**src/rtl/uart_mgr_ng.sv**
```systemverilog
// uart_mgr_ng: byte-interface UART manager with TX/RX circular buffers,
// level reporting, flush, sticky RX overrun, threshold/TX-done interrupt,
// internal loopback and TX enable gating. 8N1 serial, LSB first; one bit
// lasts baudrate_cfg+1 clocks (baudrate_cfg >= 1 for a valid mid-bit sample).
module uart_mgr_ng #(
    parameter int TX_DEPTH = 16,
    parameter int RX_DEPTH = 16,
    parameter int LVL_W    = $clog2(((TX_DEPTH > RX_DEPTH) ? TX_DEPTH : RX_DEPTH) + 1)
) (
    input  logic             clk,
    input  logic             rstb,
    input  logic             uart_wr_en,
    input  logic [7:0]       uart_wr_data,
    output logic             uart_wr_ready,
    input  logic             uart_rd_req,
    output logic [7:0]       uart_rd_data,
    output logic             uart_rd_valid,
    output logic [LVL_W-1:0] tx_level,
    output logic [LVL_W-1:0] rx_level,
    input  logic             tx_flush,
    input  logic             rx_flush,
    input  logic             cfg_tx_en,
    input  logic             cfg_loopback,
    input  logic [LVL_W-1:0] cfg_rx_thresh,
    input  logic             cfg_txdone_ie,
    input  logic             clr_overrun,
    output logic             rx_overrun,
    output logic             irq,
    input  logic [7:0]       baudrate_cfg,
    input  logic             rx,
    output logic             tx
);
    localparam int TPW = $clog2(TX_DEPTH);
    localparam int RPW = $clog2(RX_DEPTH);
    localparam logic [LVL_W-1:0] TX_FULL = LVL_W'(TX_DEPTH);
    localparam logic [LVL_W-1:0] RX_FULL = LVL_W'(RX_DEPTH);
    localparam logic [LVL_W-1:0] LVL_ONE = LVL_W'(1);

    typedef enum logic       {TX_IDLE, TX_RUN} tx_st_e;
    typedef enum logic [1:0] {RX_IDLE, RX_START, RX_DATA, RX_STOP} rx_st_e;

    logic [7:0]       tx_mem [TX_DEPTH];
    logic [7:0]       rx_mem [RX_DEPTH];
    logic [TPW-1:0]   tx_wp_q, tx_rp_q;
    logic [RPW-1:0]   rx_wp_q, rx_rp_q;
    logic [LVL_W-1:0] tx_lvl_q, tx_lvl_d, rx_lvl_q, rx_lvl_d;
    logic             issued_q, rx_overrun_q, irq_q, rx_s1_q, rx_s2_q;

    tx_st_e           tx_st_q, tx_st_d;
    logic [9:0]       tx_sh_q, tx_sh_d;
    logic [3:0]       tx_bit_q, tx_bit_d;
    logic [7:0]       tx_cnt_q, tx_cnt_d;
    rx_st_e           rx_st_q, rx_st_d;
    logic [7:0]       rx_sh_q, rx_sh_d;
    logic [2:0]       rx_bit_q, rx_bit_d;
    logic [7:0]       rx_cnt_q, rx_cnt_d;

    logic tx_full, tx_empty, rx_full, rx_empty;
    logic tx_push, tx_valid, rx_pop, rx_wr, ovr;
    logic tx_busy, tx_line, rin, urx_valid;

    assign tx_full  = (tx_lvl_q == TX_FULL);
    assign tx_empty = (tx_lvl_q == '0);
    assign rx_full  = (rx_lvl_q == RX_FULL);
    assign rx_empty = (rx_lvl_q == '0);
    assign tx_busy  = (tx_st_q == TX_RUN);
    assign tx_line  = tx_busy ? tx_sh_q[0] : 1'b1;
    assign rin      = cfg_loopback ? tx_line : rx_s2_q;

    // issued_q blocks back-to-back issues, covering busy that rises a cycle after issue
    assign tx_push  = uart_wr_en & ~tx_full & ~tx_flush;
    assign tx_valid = cfg_tx_en & ~tx_empty & ~tx_busy & ~issued_q & ~tx_flush;
    assign rx_pop   = uart_rd_req & ~rx_empty & ~rx_flush;
    assign rx_wr    = urx_valid & (~rx_full | rx_pop) & ~rx_flush;
    assign ovr      = urx_valid & rx_full & ~rx_pop & ~rx_flush;

    assign uart_wr_ready = ~tx_full;
    assign uart_rd_valid = ~rx_empty;
    assign uart_rd_data  = rx_mem[rx_rp_q];
    assign tx_level      = tx_lvl_q;
    assign rx_level      = rx_lvl_q;
    assign rx_overrun    = rx_overrun_q;
    assign irq           = irq_q;
    assign tx            = cfg_loopback ? 1'b1 : tx_line;

    // Buffer levels: flush wins, simultaneous push and pop leave the level unchanged
    always_comb begin
        tx_lvl_d = tx_lvl_q;
        rx_lvl_d = rx_lvl_q;
        if (tx_flush)                tx_lvl_d = '0;
        else if (tx_push && !tx_valid) tx_lvl_d = tx_lvl_q + LVL_ONE;
        else if (!tx_push && tx_valid) tx_lvl_d = tx_lvl_q - LVL_ONE;
        if (rx_flush)                rx_lvl_d = '0;
        else if (rx_wr && !rx_pop)   rx_lvl_d = rx_lvl_q + LVL_ONE;
        else if (!rx_wr && rx_pop)   rx_lvl_d = rx_lvl_q - LVL_ONE;
    end

    // Serializer next state: start bit, 8 data bits LSB first, stop bit
    always_comb begin
        tx_st_d  = tx_st_q;
        tx_sh_d  = tx_sh_q;
        tx_bit_d = tx_bit_q;
        tx_cnt_d = tx_cnt_q;
        unique case (tx_st_q)
            TX_IDLE: if (tx_valid) begin
                tx_st_d  = TX_RUN;
                tx_sh_d  = {1'b1, tx_mem[tx_rp_q], 1'b0};
                tx_bit_d = '0;
                tx_cnt_d = '0;
            end
            TX_RUN: if (tx_cnt_q == baudrate_cfg) begin
                tx_cnt_d = '0;
                if (tx_bit_q == 4'd9) tx_st_d = TX_IDLE;
                else begin
                    tx_sh_d  = {1'b1, tx_sh_q[9:1]};
                    tx_bit_d = tx_bit_q + 4'd1;
                end
            end else tx_cnt_d = tx_cnt_q + 8'd1;
            default: tx_st_d = TX_IDLE;
        endcase
    end

    // Deserializer next state: confirm start at mid-bit, then sample every bit time
    always_comb begin
        rx_st_d   = rx_st_q;
        rx_sh_d   = rx_sh_q;
        rx_bit_d  = rx_bit_q;
        rx_cnt_d  = rx_cnt_q;
        urx_valid = 1'b0;
        unique case (rx_st_q)
            RX_IDLE: if (!rin) begin
                rx_st_d  = RX_START;
                rx_cnt_d = '0;
            end
            RX_START: if (rx_cnt_q == (baudrate_cfg >> 1)) begin
                rx_st_d  = rin ? RX_IDLE : RX_DATA;
                rx_cnt_d = '0;
                rx_bit_d = '0;
            end else rx_cnt_d = rx_cnt_q + 8'd1;
            RX_DATA: if (rx_cnt_q == baudrate_cfg) begin
                rx_cnt_d = '0;
                rx_sh_d  = {rin, rx_sh_q[7:1]};
                if (rx_bit_q == 3'd7) rx_st_d = RX_STOP;
                else rx_bit_d = rx_bit_q + 3'd1;
            end else rx_cnt_d = rx_cnt_q + 8'd1;
            RX_STOP: if (rx_cnt_q == baudrate_cfg) begin
                rx_st_d   = RX_IDLE;
                urx_valid = rin;
            end else rx_cnt_d = rx_cnt_q + 8'd1;
            default: rx_st_d = RX_IDLE;
        endcase
    end

    // Buffer storage, no reset needed: contents are only read when level says valid
    always_ff @(posedge clk) begin
        if (tx_push) tx_mem[tx_wp_q] <= uart_wr_data;
        if (rx_wr)   rx_mem[rx_wp_q] <= rx_sh_q;
    end

    // Control state: pointers, levels, serial engines, sticky flag, registered irq
    always_ff @(posedge clk or negedge rstb) begin
        if (!rstb) begin
            tx_wp_q <= '0; tx_rp_q <= '0; rx_wp_q <= '0; rx_rp_q <= '0;
            tx_lvl_q <= '0; rx_lvl_q <= '0;
            issued_q <= 1'b0; rx_overrun_q <= 1'b0; irq_q <= 1'b0;
            rx_s1_q <= 1'b1; rx_s2_q <= 1'b1;
            tx_st_q <= TX_IDLE; tx_sh_q <= '1; tx_bit_q <= '0; tx_cnt_q <= '0;
            rx_st_q <= RX_IDLE; rx_sh_q <= '0; rx_bit_q <= '0; rx_cnt_q <= '0;
        end else begin
            if (tx_flush) begin
                tx_wp_q <= '0; tx_rp_q <= '0;
            end else begin
                if (tx_push)  tx_wp_q <= tx_wp_q + TPW'(1);
                if (tx_valid) tx_rp_q <= tx_rp_q + TPW'(1);
            end
            if (rx_flush) begin
                rx_wp_q <= '0; rx_rp_q <= '0;
            end else begin
                if (rx_wr)  rx_wp_q <= rx_wp_q + RPW'(1);
                if (rx_pop) rx_rp_q <= rx_rp_q + RPW'(1);
            end
            tx_lvl_q <= tx_lvl_d;
            rx_lvl_q <= rx_lvl_d;
            issued_q <= tx_valid;
            if (ovr)              rx_overrun_q <= 1'b1;
            else if (clr_overrun) rx_overrun_q <= 1'b0;
            irq_q <= ((cfg_rx_thresh != '0) && (rx_lvl_q >= cfg_rx_thresh))
                   || (cfg_txdone_ie && tx_empty && !tx_busy && !tx_valid)
                   || rx_overrun_q;
            rx_s1_q <= rx;
            rx_s2_q <= rx_s1_q;
            tx_st_q <= tx_st_d; tx_sh_q <= tx_sh_d; tx_bit_q <= tx_bit_d; tx_cnt_q <= tx_cnt_d;
            rx_st_q <= rx_st_d; rx_sh_q <= rx_sh_d; rx_bit_q <= rx_bit_d; rx_cnt_q <= rx_cnt_d;
        end
    end
endmodule

```
**config.mk**
```make
export PLATFORM = ihp-sg13g2
export DESIGN_NAME = uart_mgr_ng
export DESIGN_NICKNAME = d
export VERILOG_FILES = /design/src/rtl/uart_mgr_ng.sv
export SDC_FILE = /design/constraint.sdc
export NUM_CORES = 1
export LEC_CHECK = 0
export BUFFER_PORTS_ARGS = -buffer_cell sg13g2_buf_2
export CAP_MARGIN = 20
export CELL_PAD_IN_SITES_DETAIL_PLACEMENT = 1
export CELL_PAD_IN_SITES_GLOBAL_PLACEMENT = 1
export CORE_ASPECT_RATIO = 2
export CORE_MARGIN = 18
export CORE_UTILIZATION = 25
export CTS_CLUSTER_SIZE = 6
export DETAILED_ROUTE_END_ITERATION = 10
export PLACE_DENSITY_LB_ADDON = 0.1
export RECOVER_POWER = 100
export SLEW_MARGIN = 20
export SYNTH_ARGS = -nofsm -noshare
export SYNTH_HDL_FRONTEND = slang
export SYNTH_SLANG_ARGS = --single-unit
```
**constraint.sdc**
```tcl
create_clock -name clk -period 3.41 [get_ports clk]
set_clock_uncertainty 0.05 [all_clocks]
set_input_delay 0.341 -clock clk [delete_from_list [all_inputs] [get_ports clk]]
set_output_delay 0.341 -clock clk [all_outputs]
set_load 0.02 [all_outputs]
```
==> results.sh, run 1 <==
export IMPL_grt_pass1_wl_mm=97.4
export IMPL_overflow=0
export IMPL_syn_avg_cell_area_um2=23.2
export IMPL_synth_seq_area_share=0.552
export IMPL_ys_flop_type="dfrbpq_1"
export IMPL_htreeDepth=3
export IMPL_port_buffers=54
export IMPL_cts_buffer_depth=3
export IMPL_swShare=0.181
export IMPL_layout_common_cells="330 x dfrbpq_1, 277 x mux2_1, 256 x tiehi"
export IMPL_p_int_uw=8890
export IMPL_fin_crit_sh=0.746
export IMPL_gp_congestion=0.457
export IMPL_period_needed_ps=2540
export IMPL_grtUsageTotal=0.0624
export IMPL_hold_viol_final=0
export IMPL_comb_power_share=0.081
export IMPL_stdcell_area_um2=34100
export IMPL_cp_end_kind="flip-flop"
export IMPL_fin_util=0.294
export IMPL_die_y_um=520
export IMPL_cts_sinks=330
export IMPL_finalMaxSlewViolations=0
export IMPL_rsz0062_at_grt="false"
export IMPL_wl_metal2_mm=44.0
export IMPL_ys_ff_latch=330
export IMPL_ios=55
export IMPL_start_util=0.253
export IMPL_wl_metal3_mm=23.4
export IMPL_wl_metal4_um=418
export IMPL_cp_start_kind="flip-flop"
export IMPL_via_per_inst=6.37
export IMPL_status="complete, no violations"
export IMPL_power_switching_uw=1970
export IMPL_critPathSlowestCell="nand3_1"
export IMPL_fmax_mhz=393
export IMPL_coreArea_um2=116000
export IMPL_ir_worst_vdd_v=0.00391
export IMPL_drv_fanout=0
export IMPL_leakage_uw=5.20
export IMPL_wl_per_cell_um=42.1
export IMPL_worst_endpoint_arrival_ps=2660
export IMPL_cts_buffers_inserted=64
export IMPL_crit_required_ps=3530
export IMPL_critPathMaxStageDelay_ps=490
export IMPL_syn_inst=1259
export IMPL_hpwl_mm=53.2
export IMPL_routed_wl_mm=67.8
export IMPL_yosysWarnings=1
export IMPL_antenna_cells=0
export IMPL_crit_fanout=8
export IMPL_final_common_cell="dfrbpq_1"
export IMPL_maxSlewHeadroom=0.641
export IMPL_clk_latency_ps=290
export IMPL_layout_nets=1644
export IMPL_synthesis_area_um2=29300
export IMPL_setup_viol=0
export IMPL_drt_iter0_markers=436
export IMPL_grt_pass1_vias=11199
export IMPL_cap_violations=0
export IMPL_worst_pin_slew_ps=901
export IMPL_nWellTaps=0
export IMPL_drive_gt1_frac=0.0608
export IMPL_clk_pin_slew_ps=20
export IMPL_syn_to_final_growth_pct=16.6
export IMPL_criticalPathCategory="reg2reg"
export IMPL_die_area_um2=145000
export IMPL_final_setup_tns_ps=0
export IMPL_dr_total_vias=10262
export IMPL_num_rows=127
export IMPL_power_density_nw_per_um2=318
export IMPL_hold_buffers=0
export IMPL_crit_top_cell="buf_1"
export IMPL_ys_types=33
export IMPL_dpl_cell_area_um2=31300
export IMPL_fp_dieW_um=278
export IMPL_grt_max_degree=9
export IMPL_p_seq_frac=0.540
export IMPL_path_cells="xor2_1 > nor4_1 > and3_1 > and4_1 > buf_1 > nand3_1 > buf_1 > mux2_1"
export IMPL_fill_cells=7869
export IMPL_p_clk_frac=0.379
export IMPL_hold_path_class="in2reg"
export IMPL_firstDrtPassIters=4
export IMPL_clockRootBuffer="buf_16"
export IMPL_cts_resized=0
export IMPL_antenna_found_initial=1
export IMPL_cts_setup_buffers=0
export IMPL_drcViolationCount=0
export IMPL_drtAntennaViolNets=0
export IMPL_cts_tree="built"
## cells in the mapped netlist, drive strengths merged (10+ instances only)
master	n	area (µm²)
a22oi	10	108
mux4	69	2630
a21oi	33	305
nor4	15	185
buf	136	1200
inv	28	152
a21o	10	127
mux2	277	5030
nand4	11	120
o21ai	49	445
dfrbpq	330	16200
nor2	63	457
nand2	52	377
nand2b	14	127
nor3	15	136
nand3	39	354
xor2	14	203
nor2b	20	181
xnor2	34	494
## area by class of cell
cell class,instances,area (µm²),share of cell area
sequential,330,16200,0.474
timing repair buffer,168,1280,0.0375
tie,256,1860,0.0544
inverter,28,152,0.00447
multi-input combinational,764,11700,0.343
clock buffer,65,2950,0.0864
## worst max-delay path, delay by kind of cell (launching register included)
family	cells	cell delay [ps]
simple gates	4	1460
buf+inv	2	400
mux	1	150
xor+xnor	1	130
flops	1	230
## final timing paths
check | endpoint | cells after the start | slack, ps | from
setup reg to reg | rx_mem[3][1] | 8 | 870 | rx_cnt_q[1]
max in group asynchronous | tx_level[3] | 4 | 2010 | rstb
min in group asynchronous | rx_rp_q[3] | 1 | 440 | rstb
hold / removal | rx_s1_q | 2 | 140 | rx
hold reg to reg | rx_s2_q | 0 | 140 | rx_s1_q
setup / recovery | rx_mem[3][1] | 8 | 870 | rx_cnt_q[1]
## logic make-up (layout without fill, tap and decap cells)
kind of cell           count (synthesis)  count (layout)  share of synthesized area
XOR/XNOR                              48              48                     0.0238
AO/OA/AOI/OAI                        108             108                     0.0366
buffers and inverters                164             261                     0.0461
other                                  1             256                   0.000248
flip-flops                           330             330                      0.552
AND/OR/NAND/NOR                      262             262                     0.0794
multiplexers                         346             346                      0.262
## metal layers
| metal | GRT usage | vias up | part of all wire |
|---|---|---|---|
| Metal1 | - | 5299 | - |
| Metal2 | 0.182 | 4899 | 0.65 |
| Metal3 | 0.0778 | 62 | 0.35 |
| Metal4 | 0 | 2 | 0.0062 |
| Metal5 | 0 | - | 0.00021 |
## stage by stage
step                std cells  worst slack (ps)  total power [µW]  hold slack, ps
floorplan                1514              1690              6550             134
global placement         1546               920              6810             139
detailed placement       1546               895              6820             139
CTS                      1611               911             11000            86.2
global route             1611               666             11200            96.2
finish                   1611               866             10900             139
## registers in the layout, indices dropped and copies added, names as in the netlist
| signal | count |
|---|---|
| rx_level | 5 |
| rx_overrun | 1 |
| rx_st_q | 2 |
| tx_wp_q | 4 |
| tx_busy | 1 |
| rx_sh_q | 8 |
| rx_wp_q | 4 |
| tx_sh_q | 9 |
| tx_bit_q | 4 |
| rx_bit_q | 3 |
| issued_q | 1 |
| irq | 1 |
| rx_s1_q | 1 |
| tx_cnt_q | 8 |
| tx_rp_q | 4 |
| tx_mem | 128 |
| rx_s2_q | 1 |
| tx_level | 5 |
| rx_rp_q | 4 |
| rx_mem | 128 |
| rx_cnt_q | 8 |
## power by group through the flow
stage	logic, µW	registers (µW)	clock network [µW]
final	878	5870	4120
after global routing	979	5900	4350
after global placement	895	5920	0
after detailed placement	899	5920	0
after CTS	906	5880	4180
after floorplan	757	5790	0
No activity file was read; power rests on OpenSTA's default activity.
==> inputs of run 2 (changes only) <==
Clock period 3.41 ns to 2.2 ns, I/O delays scaled along.
==> results.sh, run 2 (synthesis results as in run 1) <==
export IMPL_status="complete, no violations"
export IMPL_firstDrtPassIters=4
export IMPL_cp_start_kind="flip-flop"
export IMPL_grt_use_metal2=0.180
export IMPL_clockRootBuffer="buf_16"
export IMPL_hold_viol_final=0
export IMPL_cap_violations=0
export IMPL_hpwl_mm=53.3
export IMPL_nWellTaps=0
export IMPL_antenna_cells=0
export IMPL_fmax_mhz=506
export IMPL_cts_buffers_inserted=64
export IMPL_ir_worst_vdd_v=0.00836
export IMPL_rsz0062_at_grt="false"
export IMPL_fp_dieW_um=278
export IMPL_grt_pass1_wl_mm=96.6
export IMPL_coreArea_um2=116000
export IMPL_port_buffers=54
export IMPL_final_cells=1657
export IMPL_worst_pin_slew_ps=496
export IMPL_drive_gt1_frac=0.0791
export IMPL_finalMaxSlewViolations=0
export IMPL_start_util=0.253
export IMPL_cts_tree="built"
export IMPL_wl_per_cell_um=40.9
export IMPL_cts_resized=0
export IMPL_clk_pin_slew_ps=20
export IMPL_cts_sinks=330
export IMPL_drcViolationCount=0
export IMPL_comb_power_share=0.087
export IMPL_layout_common_cells="330 x dfrbpq_1, 277 x mux2_1, 256 x tiehi"
export IMPL_antenna_found_initial=1
export IMPL_die_area_um2=145000
export IMPL_crit_required_ps=2320
export IMPL_finalWorstSetupSlack_ps=225
export IMPL_fin_crit_sh=0.898
export IMPL_swShare=0.182
export IMPL_grt_util_metal4=0.000879
export IMPL_period_needed_ps=1970
export IMPL_power_density_nw_per_um2=488
export IMPL_final_common_cell="dfrbpq_1"
export IMPL_p_int_uw=13800
export IMPL_via_per_inst=6.12
export IMPL_grtUsageTotal=0.0616
export IMPL_dp_cells=1591
export IMPL_cts_buffer_depth=3
export IMPL_syn_to_final_growth_pct=18.4
export IMPL_worst_endpoint_arrival_ps=2090
export IMPL_grt_max_degree=9
export IMPL_layout_nets=1690
export IMPL_num_rows=127
export IMPL_hold_path_class="in2reg"
export IMPL_overflow=0
export IMPL_dr_total_vias=10138
export IMPL_power_switching_uw=3090
export IMPL_ios=55
export IMPL_routed_wl_mm=67.7
export IMPL_clk_latency_ps=290
export IMPL_drv_fanout=0
export IMPL_setup_viol=0
export IMPL_grt_pass1_vias=11331
export IMPL_crit_fanout=7
export IMPL_gp_congestion=0.457
export IMPL_reg_top3="rx_mem x128, tx_mem x128, tx_sh_q x9"
export IMPL_drt_iter0_markers=331
export IMPL_die_y_um=520
export IMPL_htreeDepth=3
export IMPL_cp_end_kind="flip-flop"
export IMPL_p_clk_frac=0.377
export IMPL_busiest_layer="Metal2"
export IMPL_criticalPathCategory="reg2reg"
export IMPL_maxSlewHeadroom=0.802
export IMPL_leakage_uw=5.16
export IMPL_p_total_uw=16900
export IMPL_final_setup_tns_ps=0
export IMPL_p_seq_frac=0.536
export IMPL_grt_use_metal3=0.0761
export IMPL_drtAntennaViolNets=0
export IMPL_place_ws_ps=171
## run 2: power by group through the flow
stage	Sequential (µW)	Combinational (µW)	Clock (µW)
2_1_floorplan	8980	1170	0
3_3_place_gp	9140	1500	0
3_5_place_dp	9140	1510	0
4_1_cts	9080	1520	6480
5_1_grt	9110	1630	6730
6_report	9060	1480	6380
## run 2: layout make-up
class	count	area [µm²]
flip-flops and latches	330	16200
repair buffers	214	1800
tie cells	256	1860
clock buffers	65	2950
multi-input cells	764	11700
fillers	7922	81200
inverters	28	152
## run 2: layer usage
layer   wire length [µm]  up-vias
Metal4               734        2
Metal2             43900     4709
Metal3             23000       58
Metal1                 -     5369
Metal5                14        -
## run 2: final timing paths
| kind | slack, ps | to | from | cells past startpoint |
|---|---|---|---|---|
| worst min-delay path | 70 | rx_overrun | clr_overrun | 3 |
| worst min register to register | 160 | rx_s2_q | rx_s1_q | 0 |
| worst max register to register | 230 | tx_mem[13][1] | tx_level[2] | 7 |
| min in group asynchronous | 210 | tx_bit_q[0] | rstb | 1 |
| worst max-delay path | 230 | tx_mem[13][1] | tx_level[2] | 7 |
| max in group asynchronous | 1160 | rx_sh_q[4] | rstb | 4 |
## run 2: through the flow
stage	cell area [µm²]	hold WS, ps	util
finish	34700	66.0	0.299
global route	34700	15.2	0.299
CTS	34800	7.41	0.300
detailed placement	31900	147	0.275
global placement	31900	148	0.275
floorplan	31100	134	-
## run 2: what timing repair did
| action | in CTS | in global routing |
|---|---|---|
| setup buffers | 0 | 0 |
| hold endpoints to repair | 1 | 0 |
| hold buffers | 1 | 0 |
## run 2: critical path, stage by stage, from the launching register on
cell      delay [ps]
dfrbpq_1         250
nor4_1           110
a21oi_1          240
nand2_1          150
nor3_1           250
nand3_1          430
buf_4            230
mux2_1           150
